[config.mk]
export PLATFORM = ihp-sg13g2
export DESIGN_NAME = nand_cmd_sequencer
export DESIGN_NICKNAME = d
export VERILOG_FILES = /design/src/rtl/nand_seq_pkg.sv /design/src/rtl/nand_rb_sync.sv /design/src/rtl/nand_cmd_sequencer.sv
export SDC_FILE = /design/constraint.sdc
export NUM_CORES = 1
export LEC_CHECK = 0
export BUFFER_PORTS_ARGS = -buffer_cell sg13g2_buf_2
export CORE_MARGIN = 20
export CORE_UTILIZATION = 54
export DETAILED_ROUTE_END_ITERATION = 10
export PLACE_DENSITY_LB_ADDON = 0.1
export SLEW_MARGIN = 10
export SYNTH_ARGS = -nofsm -noshare
export SYNTH_HDL_FRONTEND = slang
export SYNTH_SLANG_ARGS = --single-unit
[constraint.sdc]
create_clock -name CLK -period 2.9 [get_ports CLK]
set_input_delay 0.145 -clock CLK [delete_from_list [all_inputs] [get_ports CLK]]
set_output_delay 0.145 -clock CLK [all_outputs]
set_load 0.02 [all_outputs]
[src/rtl/nand_seq_pkg.sv]
// nand_seq_pkg: shared FSM states, NAND opcodes and address-count helper
package nand_seq_pkg;

    typedef enum logic [3:0] {
        S_IDLE, S_CE_SETUP, S_CMD0_LO, S_CMD0_HI, S_ADDR_LO, S_ADDR_HI,
        S_CMD1_LO, S_CMD1_HI, S_WAIT_WB, S_WAIT_RB, S_DONE
    } state_t;

    localparam logic [7:0] CMD_RESET  = 8'hFF;
    localparam logic [7:0] CMD_READ0  = 8'h00;
    localparam logic [7:0] CMD_READ1  = 8'h30;
    localparam logic [7:0] CMD_PROG0  = 8'h80;
    localparam logic [7:0] CMD_PROG1  = 8'h10;
    localparam logic [7:0] CMD_ERASE0 = 8'h60;
    localparam logic [7:0] CMD_ERASE1 = 8'hD0;
    localparam int MAX_ADDR_BYTES = 5;

    function automatic logic [2:0] clamp_naddr(input logic [2:0] n);
        return (n > 3'(MAX_ADDR_BYTES)) ? 3'(MAX_ADDR_BYTES) : n;
    endfunction

endpackage

[src/rtl/nand_rb_sync.sv]
// nand_rb_sync: two-flop synchronizer for the asynchronous ready/busy lines
module nand_rb_sync #(
    parameter int W = 8
) (
    input  logic         i_clk,
    input  logic         i_rst,
    input  logic [W-1:0] i_rb,
    output logic [W-1:0] o_rb
);

    logic [W-1:0] r_meta;

    always_ff @(posedge i_clk) begin
        if (i_rst) begin
            r_meta <= '0;
            o_rb   <= '0;
        end else begin
            r_meta <= i_rb;
            o_rb   <= r_meta;
        end
    end

endmodule

[src/rtl/nand_cmd_sequencer.sv]
// nand_cmd_sequencer: issues cmd0 / address bytes / cmd1 on the async NAND bus, optional RB wait.
// Define NAND_SEQ_TIMEOUT_EN to bound the ready/busy wait by TIMEOUT_CYCLES.
module nand_cmd_sequencer
    import nand_seq_pkg::*;
#(
    parameter int NUM_CE         = 8,
    parameter int T_CS           = 2,
    parameter int T_WP           = 2,
    parameter int T_WH           = 2,
    parameter int T_WB           = 10,
    parameter int TIMEOUT_CYCLES = 1000000
) (
    input  logic              CLK,
    input  logic              RST,
    input  logic              req_valid,
    output logic              req_ready,
    input  logic [2:0]        req_chip,
    input  logic [7:0]        req_cmd0,
    input  logic [2:0]        req_naddr,
    input  logic [39:0]       req_addr,
    input  logic              req_has_cmd1,
    input  logic [7:0]        req_cmd1,
    input  logic              req_wait_rb,
    output logic              done_valid,
    output logic [2:0]        done_chip,
    output logic              done_status,
    output logic [NUM_CE-1:0] nand_cen,
    output logic              nand_cle,
    output logic              nand_ale,
    output logic              nand_wen,
    output logic              nand_wpn,
    output logic [7:0]        nand_dq_out,
    output logic              nand_dq_oe,
    input  logic [NUM_CE-1:0] nand_rb
);

    localparam int P_CS = (T_CS < 1) ? 1 : T_CS;
    localparam int P_WP = (T_WP < 1) ? 1 : T_WP;
    localparam int P_WH = (T_WH < 1) ? 1 : T_WH;
    localparam int P_WB = (T_WB < 1) ? 1 : T_WB;
    localparam int M_A  = (P_CS > P_WP) ? P_CS : P_WP;
    localparam int M_B  = (P_WH > P_WB) ? P_WH : P_WB;
    localparam int CW   = $clog2((M_A > M_B) ? M_A : M_B) + 1;

    state_t             r_state, w_nxt;
    logic [CW-1:0]      r_cnt;
    logic [39:0]        r_addr;
    logic [2:0]         r_acnt, r_chip;
    logic [7:0]         r_cmd1;
    logic               r_has1, r_wait, r_status;
    logic               w_lo;
    logic [NUM_CE-1:0]  w_rb;
`ifdef NAND_SEQ_TIMEOUT_EN
    logic [31:0]        r_to;
`endif

    nand_rb_sync #(.W(NUM_CE)) u_rb_sync (.i_clk(CLK), .i_rst(RST), .i_rb(nand_rb), .o_rb(w_rb));

    assign nand_wpn = 1'b1;

    // phase that follows any byte's HI period; r_has1 is cleared once cmd1 starts
    always_comb begin
        w_nxt = (r_acnt != 3'd0) ? S_ADDR_LO : r_has1 ? S_CMD1_LO : r_wait ? S_WAIT_WB : S_DONE;
        w_lo  = (w_nxt == S_ADDR_LO) || (w_nxt == S_CMD1_LO);
    end

    always_ff @(posedge CLK) begin
        if (RST) begin
            r_state     <= S_IDLE;
            r_cnt       <= '0;
            r_addr      <= '0;
            r_acnt      <= '0;
            r_chip      <= '0;
            r_cmd1      <= '0;
            r_has1      <= 1'b0;
            r_wait      <= 1'b0;
            r_status    <= 1'b0;
            req_ready   <= 1'b1;
            done_valid  <= 1'b0;
            done_chip   <= '0;
            done_status <= 1'b0;
            nand_cen    <= '1;
            nand_cle    <= 1'b0;
            nand_ale    <= 1'b0;
            nand_wen    <= 1'b1;
            nand_dq_out <= '0;
            nand_dq_oe  <= 1'b0;
`ifdef NAND_SEQ_TIMEOUT_EN
            r_to        <= '0;
`endif
        end else begin
            done_valid <= 1'b0;
            case (r_state)
                S_IDLE: if (req_valid) begin
                    r_state   <= S_CE_SETUP;
                    r_cnt     <= CW'(P_CS - 1);
                    r_addr    <= req_addr;
                    r_acnt    <= clamp_naddr(req_naddr);
                    r_chip    <= req_chip;
                    r_cmd1    <= req_cmd1;
                    r_has1    <= req_has_cmd1;
                    r_wait    <= req_wait_rb;
                    r_status  <= 1'b0;
                    req_ready <= 1'b0;
                    nand_cen  <= ~(NUM_CE'(1) << req_chip);
                    nand_dq_out <= req_cmd0;
                end
                S_CE_SETUP: if (r_cnt == '0) begin
                    r_state    <= S_CMD0_LO;
                    r_cnt      <= CW'(P_WP - 1);
                    nand_cle   <= 1'b1;
                    nand_dq_oe <= 1'b1;
                    nand_wen   <= 1'b0;
                end else r_cnt <= r_cnt - 1'b1;
                S_CMD0_LO, S_ADDR_LO, S_CMD1_LO: if (r_cnt == '0) begin
                    r_state  <= (r_state == S_CMD0_LO) ? S_CMD0_HI : (r_state == S_ADDR_LO) ? S_ADDR_HI : S_CMD1_HI;
                    r_cnt    <= CW'(P_WH - 1);
                    nand_wen <= 1'b1;
                end else r_cnt <= r_cnt - 1'b1;
                S_CMD0_HI, S_ADDR_HI, S_CMD1_HI: if (r_cnt == '0) begin
                    r_state     <= w_nxt;
                    r_cnt       <= (w_nxt == S_WAIT_WB) ? CW'(P_WB - 1) : CW'(P_WP - 1);
                    nand_cle    <= (w_nxt == S_CMD1_LO);
                    nand_ale    <= (w_nxt == S_ADDR_LO);
                    nand_dq_oe  <= w_lo;
                    nand_wen    <= !w_lo;
                    nand_dq_out <= (w_nxt == S_ADDR_LO) ? r_addr[7:0] : (w_nxt == S_CMD1_LO) ? r_cmd1 : 8'h00;
                    nand_cen    <= (w_nxt == S_DONE) ? '1 : nand_cen;
                    if (w_nxt == S_ADDR_LO) begin
                        r_addr <= r_addr >> 8;
                        r_acnt <= r_acnt - 3'd1;
                    end
                    if (w_nxt == S_CMD1_LO) r_has1 <= 1'b0;
                end else r_cnt <= r_cnt - 1'b1;
                S_WAIT_WB: if (r_cnt == '0) begin
                    r_state <= S_WAIT_RB;
`ifdef NAND_SEQ_TIMEOUT_EN
                    r_to    <= '0;
`endif
                end else r_cnt <= r_cnt - 1'b1;
                S_WAIT_RB: if (w_rb[r_chip]) begin
                    r_state  <= S_DONE;
                    nand_cen <= '1;
                end
`ifdef NAND_SEQ_TIMEOUT_EN
                else if (r_to == 32'(TIMEOUT_CYCLES - 1)) begin
                    r_state  <= S_DONE;
                    r_status <= 1'b1;
                    nand_cen <= '1;
                end else r_to <= r_to + 32'd1;
`endif
                S_DONE: begin
                    r_state     <= S_IDLE;
                    done_valid  <= 1'b1;
                    done_chip   <= r_chip;
                    done_status <= r_status;
                    req_ready   <= 1'b1;
                end
                default: r_state <= S_IDLE;
            endcase
        end
    end

endmodule

# Yosys cells after proc, flatten, opt, wreduce, memory -nomap -nowiden
# Index checks and enable logic that the tools add are counted.
[op_classes] n_lt_le_gt_ge=2 mul=0 n_addsub=2 mux=54 n_bitwise=1 div_mod_pow=0 n_eq_ne=24 reduce_logical=25 shifts=1
[ops] cell="2-to-1 mux 40 bit" count=3
[ops] cell="one-hot mux 40 bit (2 select lines)" count=1
[ops] cell="2-to-1 mux 8 bit" count=8
[ops] cell="2-to-1 mux 4 bit" count=9
[ops] cell="equality test 4 x 3 -> 1 bit (second input constant)" count=6
[ops] cell="one-hot mux 4 bit (6 select lines)" count=1
[ops] cell="one-hot mux 8 bit (3 select lines)" count=1
[ops] cell="equality test 4 bit (second input constant)" count=5
[ops] cell="2-to-1 mux 5 bit" count=4
[ops] cell="!= test 2 bit (second input constant)" count=10
[ops] cell="one-hot mux 5 bit (4 select lines)" count=1
[ops] cell="one-hot mux 8 bit (2 select lines)" count=1
[ops] cell="2-to-1 mux 3 bit" count=5
[ops] cell="AND reduction 4 bit" count=3
[ops] cell="2-to-1 mux 1 bit" count=11
[ops] cell="AND reduction 3 bit" count=3
[ops] cell="nonzero test 3 bit" count=3
[ops] cell="equality test 4 x 2 -> 1 bit (second input constant)" count=2
[ops] cell="NOT 8 bit" count=1
[ops] cell="one-hot mux 1 bit (2 select lines)" count=4
[ops] cell="<< shifter 1 x 3 -> 8 bit (first input constant)" count=1
[ops] cell="one-hot mux 3 bit (2 select lines)" count=1
[ops] cell="AND reduction 2 bit" count=3
[ops] cell="AND reduction 6 bit" count=1
[ops] cell="17 further kinds" count=21
[word_totals] regBits=106 in_bits=75 rom_bits=0 ramBits=0 latch_bits=0 word_cells=128 memories=0

# Depth between registers and ports, before layout
# Gate-level depths: netlist of run 1.
[depth] word_depth=8 mapped_depth=10

# Hierarchy
# Synthesis of run 1 repeated with hierarchy kept, for this count alone.
[hier_totals] hier_cells=582 hier_area_um2=10011.4
[by_module_without_submodules] mod="nand_cmd_sequencer" area_each_um2=8993.5 instances=1 cells_each=548
[by_module_without_submodules] mod="nand_rb_sync" area_each_um2=1017.9 instances=1 cells_each=34

# Worst setup path after synthesis of run 1
# No wires, ideal clock.
[synth_timing] kind="reg-to-reg" from="register r_chip[1]" to="register nand_cen[0]" arrival_time_ns=1.250 path_stages_with_launch=9 synth_period_minus_slack_ns=1.372 slack_ns=1.528 cell_sequence="dfrbpq_1 buf_1 mux2_1 mux4_1 or2_1 buf_1 nand4_1 buf_1 mux2_1"
[synth_via] elab_chain_len=4
[synth_rtl] element="start, declared" line_no="nand_cmd_sequencer.sv:48" text="logic [2:0] r_acnt, r_chip;"
[synth_rtl] element="start signal, assigned" line_no="nand_cmd_sequencer.sv:99" text="r_chip <= req_chip;"
[synth_rtl] element="binary-select mux 1 bit (select 3 bit)" line_no="nand_cmd_sequencer.sv:141" text="S_WAIT_RB: if (w_rb[r_chip]) begin"
[synth_rtl] element="2-to-1 mux 1 bit (implied by the code)" line_no="nand_cmd_sequencer.sv:141"
[synth_rtl] element="!= test 2 bit (no line)"
[synth_rtl] element="AND reduction 5 bit (no line)"
[synth_rtl] element="end signal, assigned" line_no="nand_cmd_sequencer.sv:105" text="nand_cen <= ~(NUM_CE'(1) << req_chip);"
[synth_rtl] element="end signal, assigned" line_no="nand_cmd_sequencer.sv:128" text="nand_cen <= (w_nxt == S_DONE) ? '1 : nand_cen;"
[synth_rtl] element="end, declared" line_no="nand_cmd_sequencer.sv:27" text="output logic [NUM_CE-1:0] nand_cen,"
# No other way between the ends. The select of a mux whose other input is x is not followed.
# A chain may end at the register's enable or synchronous reset.

# Final worst setup path of run 1
[layout_timing] from="register r_state[1]" to="register r_addr[20]"
[layout_via] elab_chain_len=4
[layout_rtl] element="start, declared" line_no="nand_cmd_sequencer.sv:45" text="state_t r_state, w_nxt;"
[layout_rtl] element="start signal, assigned" line_no="nand_cmd_sequencer.sv:116" text="r_state <= (r_state == S_CMD0_LO) ? S_CMD0_HI : (r_state == S_ADDR_LO) ? S_ADDR_HI : S_CMD1_HI;"
[layout_rtl] element="start signal, assigned" line_no="nand_cmd_sequencer.sv:121" text="r_state <= w_nxt;"
[layout_rtl] element="equality test 4 x 2 -> 1 bit / equality test 4 x 3 -> 1 bit (equally long branches)" line_no="nand_cmd_sequencer.sv:93" text="case (r_state)"
[layout_rtl] element="OR reduction 3 bit" line_no="nand_cmd_sequencer.sv:93"
[layout_rtl] element="!= test 2 bit (no line) / nonzero test 2 bit (equally long branches)"
[layout_rtl] element="AND reduction 4 bit (no line)"
[layout_rtl] element="end signal, assigned" line_no="nand_cmd_sequencer.sv:97" text="r_addr <= req_addr;"
[layout_rtl] element="end signal, assigned" line_no="nand_cmd_sequencer.sv:130" text="r_addr <= r_addr >> 8;"
[layout_rtl] element="end, declared" line_no="nand_cmd_sequencer.sv:47" text="logic [39:0] r_addr;"
# Several ways; a longest one is shown, not always the timed one.

==> results of run 1 <==
[state kept, by name, indices dropped and copies added, names as in the netlist, 4 cells and up]
signal	cells
r_cnt	5
nand_dq_out	8
u_rb_sync.o_rb	8
r_addr	40
r_cmd1	8
nand_cen	8
r_state	4
u_rb_sync.r_meta	8
[power by group]
group	switching [mW]	total, mW	internal, mW
sequential	0.112	2.46	2.35
combinational	0.677	1.28	0.608
clock	0.351	0.774	0.423
[cell families after synthesis]
kind of cell / count (synthesis) / share of synthesized area [%]
other: 2 / 0.146
AO/OA/AOI/OAI: 113 / 10.8
AND/OR/NAND/NOR: 263 / 23.0
flip-flops: 106 / 52.2
buffers and inverters: 58 / 5.52
multiplexers: 45 / 8.40
[area by class of cell]
| cell class | instances | area [sq um] |
|---|---|---|
| fill | 865 | 5530 |
| sequential | 106 | 5190 |
| multi-input combinational | 421 | 4200 |
| timing repair buffer | 177 | 1740 |
| tie | 108 | 784 |
| clock buffer | 17 | 392 |
| inverter | 8 | 43.5 |
| clock inverter | 6 | 32.7 |
[routing by layer]
layer   up-vias  share of wire [%]  GRT usage, %
Metal5        -                  0             0
Metal1     2461                  -             -
Metal2     1981                 56          21.2
Metal4        0                1.4         0.147
Metal3       70                 43          12.5
[worst register-to-register path: stages, from the launching register on]
cell,delay (ns)
dfrbpq_1,0.20
buf_1,0.15
nor2_2,0.11
nor2_1,0.13
buf_1,0.18
buf_1,0.18
buf_1,0.19
buf_1,0.21
buf_1,0.26
mux2_1,0.21
nand2_1,0.04
a21oi_1,0.06
[path summary, 6_finish.rpt]
path / to / slack [ns] / cells after the start / startpoint
max: r_addr[20] / 0.85 / 11 / r_state[1]
min: nand_dq_out[5] / 0.02 / 3 / req_cmd0[5]
max reg2reg: r_addr[20] / 0.85 / 11 / r_state[1]
min reg2reg: u_rb_sync.o_rb[3] / 0.26 / 1 / u_rb_sync.r_meta[3]
[Yosys cell counts]
master,number,area share [%]
a21o_1,8,1.0
a21oi_1,79,7.2
a221oi_1,3,0.44
a22oi_1,1,0.11
and2_1,10,0.91
and3_1,13,1.7
buf_1,35,2.6
buf_2,7,0.64
buf_8,8,1.9
dfrbpq_1,106,52
inv_1,8,0.44
mux2_1,44,8.0
mux4_1,1,0.38
nand2_1,93,6.8
nand2b_1,48,4.4
nand3_1,13,1.2
nand3b_1,2,0.26
nand4_1,4,0.44
nor2_1,16,1.2
nor2_2,1,0.11
nor2b_1,19,1.7
nor3_1,24,2.2
nor3_2,1,0.16
nor4_1,3,0.33
nor4_2,1,0.22
o21ai_1,22,2.0
or2_1,12,1.1
or3_1,2,0.26
or4_1,1,0.15
tiehi,1,0.073
tielo,1,0.073
[per-stage QoR]
step / cells / util (%) / power (mW)
3_5_place_dp: 790 / 64.0 / 3.74
5_1_grt: 843 / 69.1 / 4.75
2_1_floorplan: 693 / - / 3.53
6_report: 843 / 69.1 / 4.52
4_1_cts: 842 / 69.0 / 4.54
3_3_place_gp: 790 / 64.0 / 3.70
==> flow_summary.yaml, run 1 <==
clock_network:
  cts_sinks: 106
  cts_htree_levels: 4
  cts-root-buf: "buf_4"
  cts_tree: "done"
  clk_pin_slew_ns: 0.04
  cts_setup_buffers: 0
  clock_latency_ns: 0.34
  cts_resized: 0
  holdBufCountCts: 29
  cts_made_buffers: 17
  cts_max_path_buffers: 2
drt:
  drt_iter0_markers: 167
  routedWlPerCell_um: 21.8
  metal3WireLength_um: 7850
  wl_um: 18400
  vias: 4512
  viasPerCell: 5.35
  wl_metal4_um: 264
  drt_pre_antenna_iters: 5
  ant_nets: 0
  wl_metal2_um: 10300
  route.detailed.drc: 0
setup_path:
  start_kind: "flop"
  end_kind: "flop"
  cpMaxStageDelayCell: "buf_1"
  crit_fanout: 8
  path_class: "reg -> reg"
  worstPathRequired_ns: 3.12
  cpMostUsedCell: "buf_1"
  cp.buffers_inverters: 6
  worstPathCellList: "buf_1, nor2_2, nor2_1, buf_1, buf_1, buf_1, buf_1, buf_1, mux2_1, nand2_1, a21oi_1"
  cpLargestDelayFamily: "buffers and inverters"
  cpPeakStageDelay_ns: 0.26
  arrival_ns: 2.27
job:
  drv_cap: 0
place:
  portBuffers: 99
  placed_area_sq_mm: 0.0115
  place.gp.congestion: 0.541
  pre_cts_slack_ns: 0.852
  hpwl_um: 14200
power:
  p_leak_nw: 413
  ir_drop_uv: 20700
  power_density_mw_per_mm2: 365
timing:
  fin_crit_sh_pct: 70.8
  final.setup.worst_slack_ns: 0.847
  whs_ns: 0.0200
  fmax_mhz: 487
  rsz0062_at_grt: "false"
  drv_fanout: 1
  maxSlewHeadroom_pct: 74.9
  layout_min_cycle_time_ns: 2.05
  setup_viol: 0
  finalHoldViolations: 0
  skew_ns: 0.00383
  fin_tns_setup_ns: 0
  slew_violations: 0
  worst_pin_slew_ns: 0.630
synthesis:
  syn_area_per_cell_sq_um: 17.0
  syn_inst: 587
  syn_area_sq_mm: 0.00996
  yosysUniqueCellTypes: 31
  ys_seq_area_share_pct: 52.2
  yosysWarnings: 1
  ys_ff_latch: 106
floorplanning:
  ios: 102
  num_rows: 35
  die_area_sq_mm: 0.0309
  initial_utilization_pct: 55.6
  core_sq_mm: 0.0179
  fp.dieW_um: 176
  num_tap_cells: 0
  die_height_um: 176
final_layout:
  layout_commonest_cell: "tiehi"
  syn2layout_area_growth_pct: 24.3
  design_area_sq_mm: 0.0124
  mostFrequentLayoutCells: "tiehi (107), dfrbpq_1 (106), buf_2 (99), nand2_1 (93), a21oi_1 (79)"
  num_antenna_cells: 0
  drive_above_1_share_pct: 14.1
  fin_nets: 914
status:
  violations: "max-fanout violations"
  outcome: "finished with violations"
global_route:
  grt_pass1_vias: 4601
  grt.total_usage_pct: 8.21
  grt_max_degree: 17
  antenna_found_initial: 0
  grt.overflow.total: 0
  grt_pass1_wl_um: 29300
min_path:
  hp-class: "in -> reg"
Power figures use the tool's default switching activity.
==> run 2: changes to the inputs <==
--- a/config.mk
+++ b/config.mk
@@ -5,6 +5,7 @@
 export SDC_FILE = /design/constraint.sdc
 export NUM_CORES = 1
 export LEC_CHECK = 0
+export ABC_AREA = 1
 export BUFFER_PORTS_ARGS = -buffer_cell sg13g2_buf_2
 export CORE_MARGIN = 20
 export CORE_UTILIZATION = 54
==> constraint.sdc (replaced) <==
create_clock -name CLK -period 2 [get_ports CLK]
set_input_delay 0.1 -clock CLK [delete_from_list [all_inputs] [get_ports CLK]]
set_output_delay 0.1 -clock CLK [all_outputs]
set_load 0.02 [all_outputs]
==> run 2 against run 1 <==
The flow still finishes with violations (max-fanout violations). Synthesized area fell by 1.3%. Non-clock buffer count grew 10. Sequential power is 57% higher. First-iteration DRC count rose by 16%. Fmax grew 15%. Clock power grew 45%. Power up 61%. Combinational power rose by 81%. Critical path depth is 2 higher. Register-to-register slack got worse by 0.63 ns. Largest power group unchanged. Highest routed layer unchanged.
==> flow_summary.yaml, run 2 <==
timing:
  fin_crit_sh_pct: 89.3
  fin_tns_setup_ns: 0
  rsz0062_at_grt: "false"
  slew_violations: 0
  skew_ns: 0.00549
  final.setup.worst_slack_ns: 0.213
  fmax_mhz: 560
  setup_viol: 0
  whs_ns: 0.0159
  layout_min_cycle_time_ns: 1.79
  drv_fanout: 1
  finalHoldViolations: 0
  maxSlewHeadroom_pct: 85.8
  worst_pin_slew_ns: 0.357
setup_path:
  cpPeakStageDelay_ns: 0.24
  worstPathCellList: "inv_4, nand2_1, nor2_2, inv_4, nor2_1, inv_1, nand3_1, buf_1, inv_16, buf_1, buf_1, nand3_1, nor2b_1"
  crit_fanout: 8
  reg2reg_setup_slack_ns: 0.21
  path_class: "reg -> reg"
  cpMaxStageDelayCell: "buf_1"
  end_kind: "flop"
  start_kind: "flop"
  cpMostUsedCell: "buf_1"
  arrival_ns: 2.00
  worstPathRequired_ns: 2.21
final_layout:
  num_antenna_cells: 0
  layout_commonest_cell: "nand2_1"
  fin_nets: 992
  utilization_pct: 71.4
  design_area_sq_mm: 0.0123
  top_register: "r_addr"
  drive_above_1_share_pct: 14.3
  syn2layout_area_growth_pct: 25.4
  mostFrequentLayoutCells: "nand2_1 (143), tiehi (107), dfrbpq_1 (106), buf_2 (103), a21oi_1 (70)"
  largest_register_ffs: 40
  fin_cells: 921
clock_network:
  cts_resized: 0
  cts_htree_levels: 4
  clk_pin_slew_ns: 0.04
  cts_made_buffers: 17
  cts_tree: "done"
  clock_latency_ns: 0.34
  cts_sinks: 106
  cts_max_path_buffers: 2
  cts-root-buf: "buf_4"
place:
  place_inst: 865
  place.gp.congestion: 0.523
  placed_area_sq_mm: 0.0114
  hpwl_um: 14600
  pre_cts_slack_ns: 0.234
  portBuffers: 99
global_route:
  grt.overflow.total: 0
  grt_pass1_wl_um: 30000
  grt_pass1_vias: 4871
  grt.total_usage_pct: 8.31
  antenna_found_initial: 0
  grt_max_degree: 17
power:
  p_leak_nw: 373
  ir_drop_uv: 8390
  clock_power_share_pct: 15.4
  p_int_mw: 5.19
  swShare_pct: 28.9
  power_frac_comb_pct: 31.7
  power_density_mw_per_mm2: 592
  power.total_mw: 7.29
  seqPwrFrac_pct: 52.9
  p_switching_mw: 2.11
status:
  outcome: "finished with violations"
  violations: "max-fanout violations"
drt:
  wl_um: 18600
  drt_pre_antenna_iters: 4
  vias: 4718
  drt_iter0_markers: 193
  viasPerCell: 5.12
  ant_nets: 0
  route.detailed.drc: 0
  routedWlPerCell_um: 20.2
floorplanning:
  num_rows: 34
  num_tap_cells: 0
  fp.dieW_um: 175
  die_area_sq_mm: 0.0306
  initial_utilization_pct: 56.9
  core_sq_mm: 0.0173
  ios: 102
  die_height_um: 175
synthesis:
  ys_ff_latch: 106
  yosysMostFrequentCell: "nand2_1"
  yosysTopAreaCell: "dfrbpq_1"
  yosysTopAreaCellShare_pct: 52.8
  syn_area_per_cell_sq_um: 15.2
  synth_area_leaders: "dfrbpq_1 (53%), nand2_1 (11%), a21oi_1 (6.5%)"
  yosysUniqueCellTypes: 29
  yosysWarnings: 1
  ys_seq_area_share_pct: 52.8
  yosys-top-cells-count: "nand2_1 (143), dfrbpq_1 (106), a21oi_1 (70)"
  synth_ff_type: "dfrbpq_1"
  syn_area_sq_mm: 0.00983
  syn_inst: 648
job:
  drv_cap: 0
min_path:
  hp-class: "in -> reg"
==> run 2: cell types whose count changed after synthesis, sizes merged, moves of 33 or more <==
cell / before / now
o21ai: 22 / 69
mux2: 44 / 0
nand2: 93 / 144
inv: 8 / 59
nand3: 13 / 46
nand2b: 48 / 9
==> run 2: per-layer routing <==
layer   global-route usage [%]  wire length [um]
Metal5                       0                 0
Metal4                       0               400
Metal3                    12.5              7650
Metal2                    21.9             10600
==> run 2: final cells by class <==
cell class | instances | area [sq um]
Timing Repair Buffer | 187 | 1840
Clock buffer | 17 | 392
Inverter | 59 | 361
Sequential cell | 106 | 5190
Multi-Input combinational cell | 438 | 3720
Clock inverter | 6 | 32.7
Tie cell | 108 | 784
Fill cell | 852 | 4940
==> run 2: what timing repair did <==
action	4_1_cts	5_1_grt
hold buffers	32	1
hold endpoints to repair	32	1
setup buffers	0	0
==> run 2: critical path, delay by kind of cell, from the launching register on <==
family        cells  cell delay, ns
flops             1            0.22
simple gates      6            0.64
buf+inv           7            0.80
==> run 2: worst paths after layout <==
path	from	depth (start not counted)	endpoint
min	req_cmd0[2]	5	nand_dq_out[2]
max reg2reg	r_state[3]	13	r_addr[17]
min reg2reg	u_rb_sync.r_meta[5]	1	u_rb_sync.o_rb[5]
max	r_state[3]	13	r_addr[17]
==> run 2: power groups by stage <==
stage | logic [mW] | registers, mW | clock network [mW]
after floorplan | 1.94 | 3.91 | 0
after global placement | 2.19 | 3.87 | 0
after detailed placement | 2.25 | 3.89 | 0
after CTS | 2.30 | 3.86 | 1.15
after global routing | 2.59 | 3.90 | 1.22
final | 2.32 | 3.86 | 1.12
==> run 2: cells by family after synthesis <==
logic type,share of synthesized area [%]
AO/OA/AOI/OAI,13.4
XOR/XNOR,0.443
buffers and inverters,9.15
flip-flops,52.8
other,0.148
AND/OR/NAND/NOR,24.0
==> run 3: changes to the inputs <==
==> constraint.sdc (replaced) <==
create_clock -name CLK -period 1.8 [get_ports CLK]
set_input_delay 0.09 -clock CLK [delete_from_list [all_inputs] [get_ports CLK]]
set_output_delay 0.09 -clock CLK [all_outputs]
set_load 0.02 [all_outputs]
==> run 3 against run 2 <==
The run still ends with max-fanout violations unresolved. Worst setup slack lost 0.028 ns. Design area grew 0.46%. Non-clock buffer count grew 1. Clock power grew 12%. Combinational power grew 11%. Die area is the same. Global-route usage shrank 0.18 points. Sequential share of layout area shrank 0.19 points. Power grew 11%. Fmax grew 11%. Via count grew 0.30%.
==> flow_summary.yaml, run 3 (same netlist as run 2, synthesis figures left out) <==
final_layout:
  layout_commonest_cell: "nand2_1"
  top_register: "r_addr"
  fin_nets: 993
  nFillCells: 855
  regArea_sq_mm: 0.00519
  drive_above_1_share_pct: 14.4
  multi_input_area_sq_mm: 0.00372
  syn2layout_area_growth_pct: 26.0
  num_antenna_cells: 0
  design_area_sq_mm: 0.0124
  largest_register_ffs: 40
  mostFrequentLayoutCells: "nand2_1 (143), tiehi (107), dfrbpq_1 (106), buf_2 (102), a21oi_1 (70)"
floorplanning:
  num_rows: 34
  num_tap_cells: 0
  core_sq_mm: 0.0173
  die_height_um: 175
  die_area_sq_mm: 0.0306
  initial_utilization_pct: 56.9
  ios: 102
  fp.dieW_um: 175
setup_path:
  end_kind: "flop"
  reg2regPathDepth: 12
  arrival_ns: 1.82
  worstPathRequired_ns: 2.01
  start_kind: "flop"
  crit_fanout: 8
  path_class: "reg -> reg"
min_path:
  hold_depth: 4
  hp-class: "in -> reg"
global_route:
  grt_max_degree: 17
  antenna_found_initial: 0
  grt_pass1_wl_um: 29300
  grt_pass1_vias: 4841
  grt.overflow.total: 0
  grt.total_usage_pct: 8.13
timing:
  fmax_mhz: 619
  skew_ns: 0.00734
  layout_min_cycle_time_ns: 1.61
  drv_fanout: 1
  rsz0062_at_grt: "false"
  slew_violations: 0
  worst_pin_slew_ns: 0.296
  setup_viol: 0
  final.setup.worst_slack_ns: 0.186
  finalHoldViolations: 0
  maxSlewHeadroom_pct: 88.2
  fin_crit_sh_pct: 89.7
  fin_tns_setup_ns: 0
clock_network:
  cts_setup_buffers: 0
  cts_sinks: 106
  clock_latency_ns: 0.34
  cts_tree: "done"
  cts-root-buf: "buf_4"
  cts_max_path_buffers: 2
  clk_pin_slew_ns: 0.04
  cts_made_buffers: 17
  cts_htree_levels: 4
drt:
  drt_pre_antenna_iters: 4
  route.detailed.drc: 0
  ant_nets: 0
  wl_um: 18400
  routedWlPerCell_um: 20.0
  drt_iter0_markers: 224
  viasPerCell: 5.13
  vias: 4732
power:
  ir_drop_uv: 15500
  swShare_pct: 28.6
  p_int_mw: 5.78
  p_leak_nw: 370
  power.total_mw: 8.09
  seqPwrFrac_pct: 52.9
  power_frac_comb_pct: 31.7
  clock_power_share_pct: 15.4
  power_density_mw_per_mm2: 654
  p_switching_mw: 2.32
place:
  placed_area_sq_mm: 0.0114
  place.gp.congestion: 0.535
  portBuffers: 99
  pre_cts_slack_ns: 0.194
  hpwl_um: 14100
status:
  outcome: "finished with violations"
  violations: "max-fanout violations"
job:
  drv_cap: 0
[run 3: cell type report]
| type | count | area share (%) |
|---|---|---|
| clock buffer | 17 | 3.16 |
| sequential | 106 | 41.9 |
| tie | 108 | 6.33 |
| timing repair buffer | 188 | 15.3 |
| multi-input combinational | 438 | 30.1 |
| inverter | 59 | 2.92 |
| clock inverter | 6 | 0.264 |
[run 3: routing by layer]
metal / global-route usage, % / vias to the layer above / wire length (um)
Metal3: 12.5 / 100 / 7680
Metal5: 0 / - / 0
Metal2: 21.1 / 2024 / 10300
Metal4: 0 / 0 / 441
Metal1: - / 2608 / -
[run 3: critical path: stages (launching register included)]
cell and delay (ns):
dfrbpq_1 0.24, inv_4 0.05, nand2_1 0.07, nor2_2 0.09
inv_4 0.06, buf_1 0.14, buf_4 0.15, buf_1 0.13
buf_1 0.17, buf_2 0.16, nand2_1 0.06, nand3_1 0.05
nor2b_1 0.11
[run 3: worst paths after layout]
| check | startpoint | endpoint | slack (ns) |
|---|---|---|---|
| worst min-delay path | req_addr[5] | r_addr[5] | 0.02 |
| worst max-delay path | r_state[3] | r_addr[27] | 0.19 |
| worst min register to register | u_rb_sync.r_meta[4] | u_rb_sync.o_rb[4] | 0.26 |
| worst max register to register | r_state[3] | r_addr[27] | 0.19 |
[run 3: what timing repair did]
action	CTS	global route
hold buffers	36	0
hold endpoints to repair	35	0
endpoints found under the setup margin	0	8
gates resized for setup	0	1
[run 3: power groups by stage]
stage / Sequential [mW] / Combinational (mW) / Clock [mW]
after floorplan: 4.34 / 2.15 / 0
after global placement: 4.30 / 2.43 / 0
after detailed placement: 4.31 / 2.50 / 0
after CTS: 4.28 / 2.56 / 1.28
after global routing: 4.32 / 2.88 / 1.36
final: 4.28 / 2.57 / 1.25
[run 3: stage by stage]
step,util (%),hold WS (ns),instances
after detailed placement,65.8,0.244,863
final,71.7,0.0193,922
after global routing,71.7,0.0000304,922
after global placement,65.8,0.243,863
after floorplan,-,0.180,754
after CTS,71.7,0.00497,922
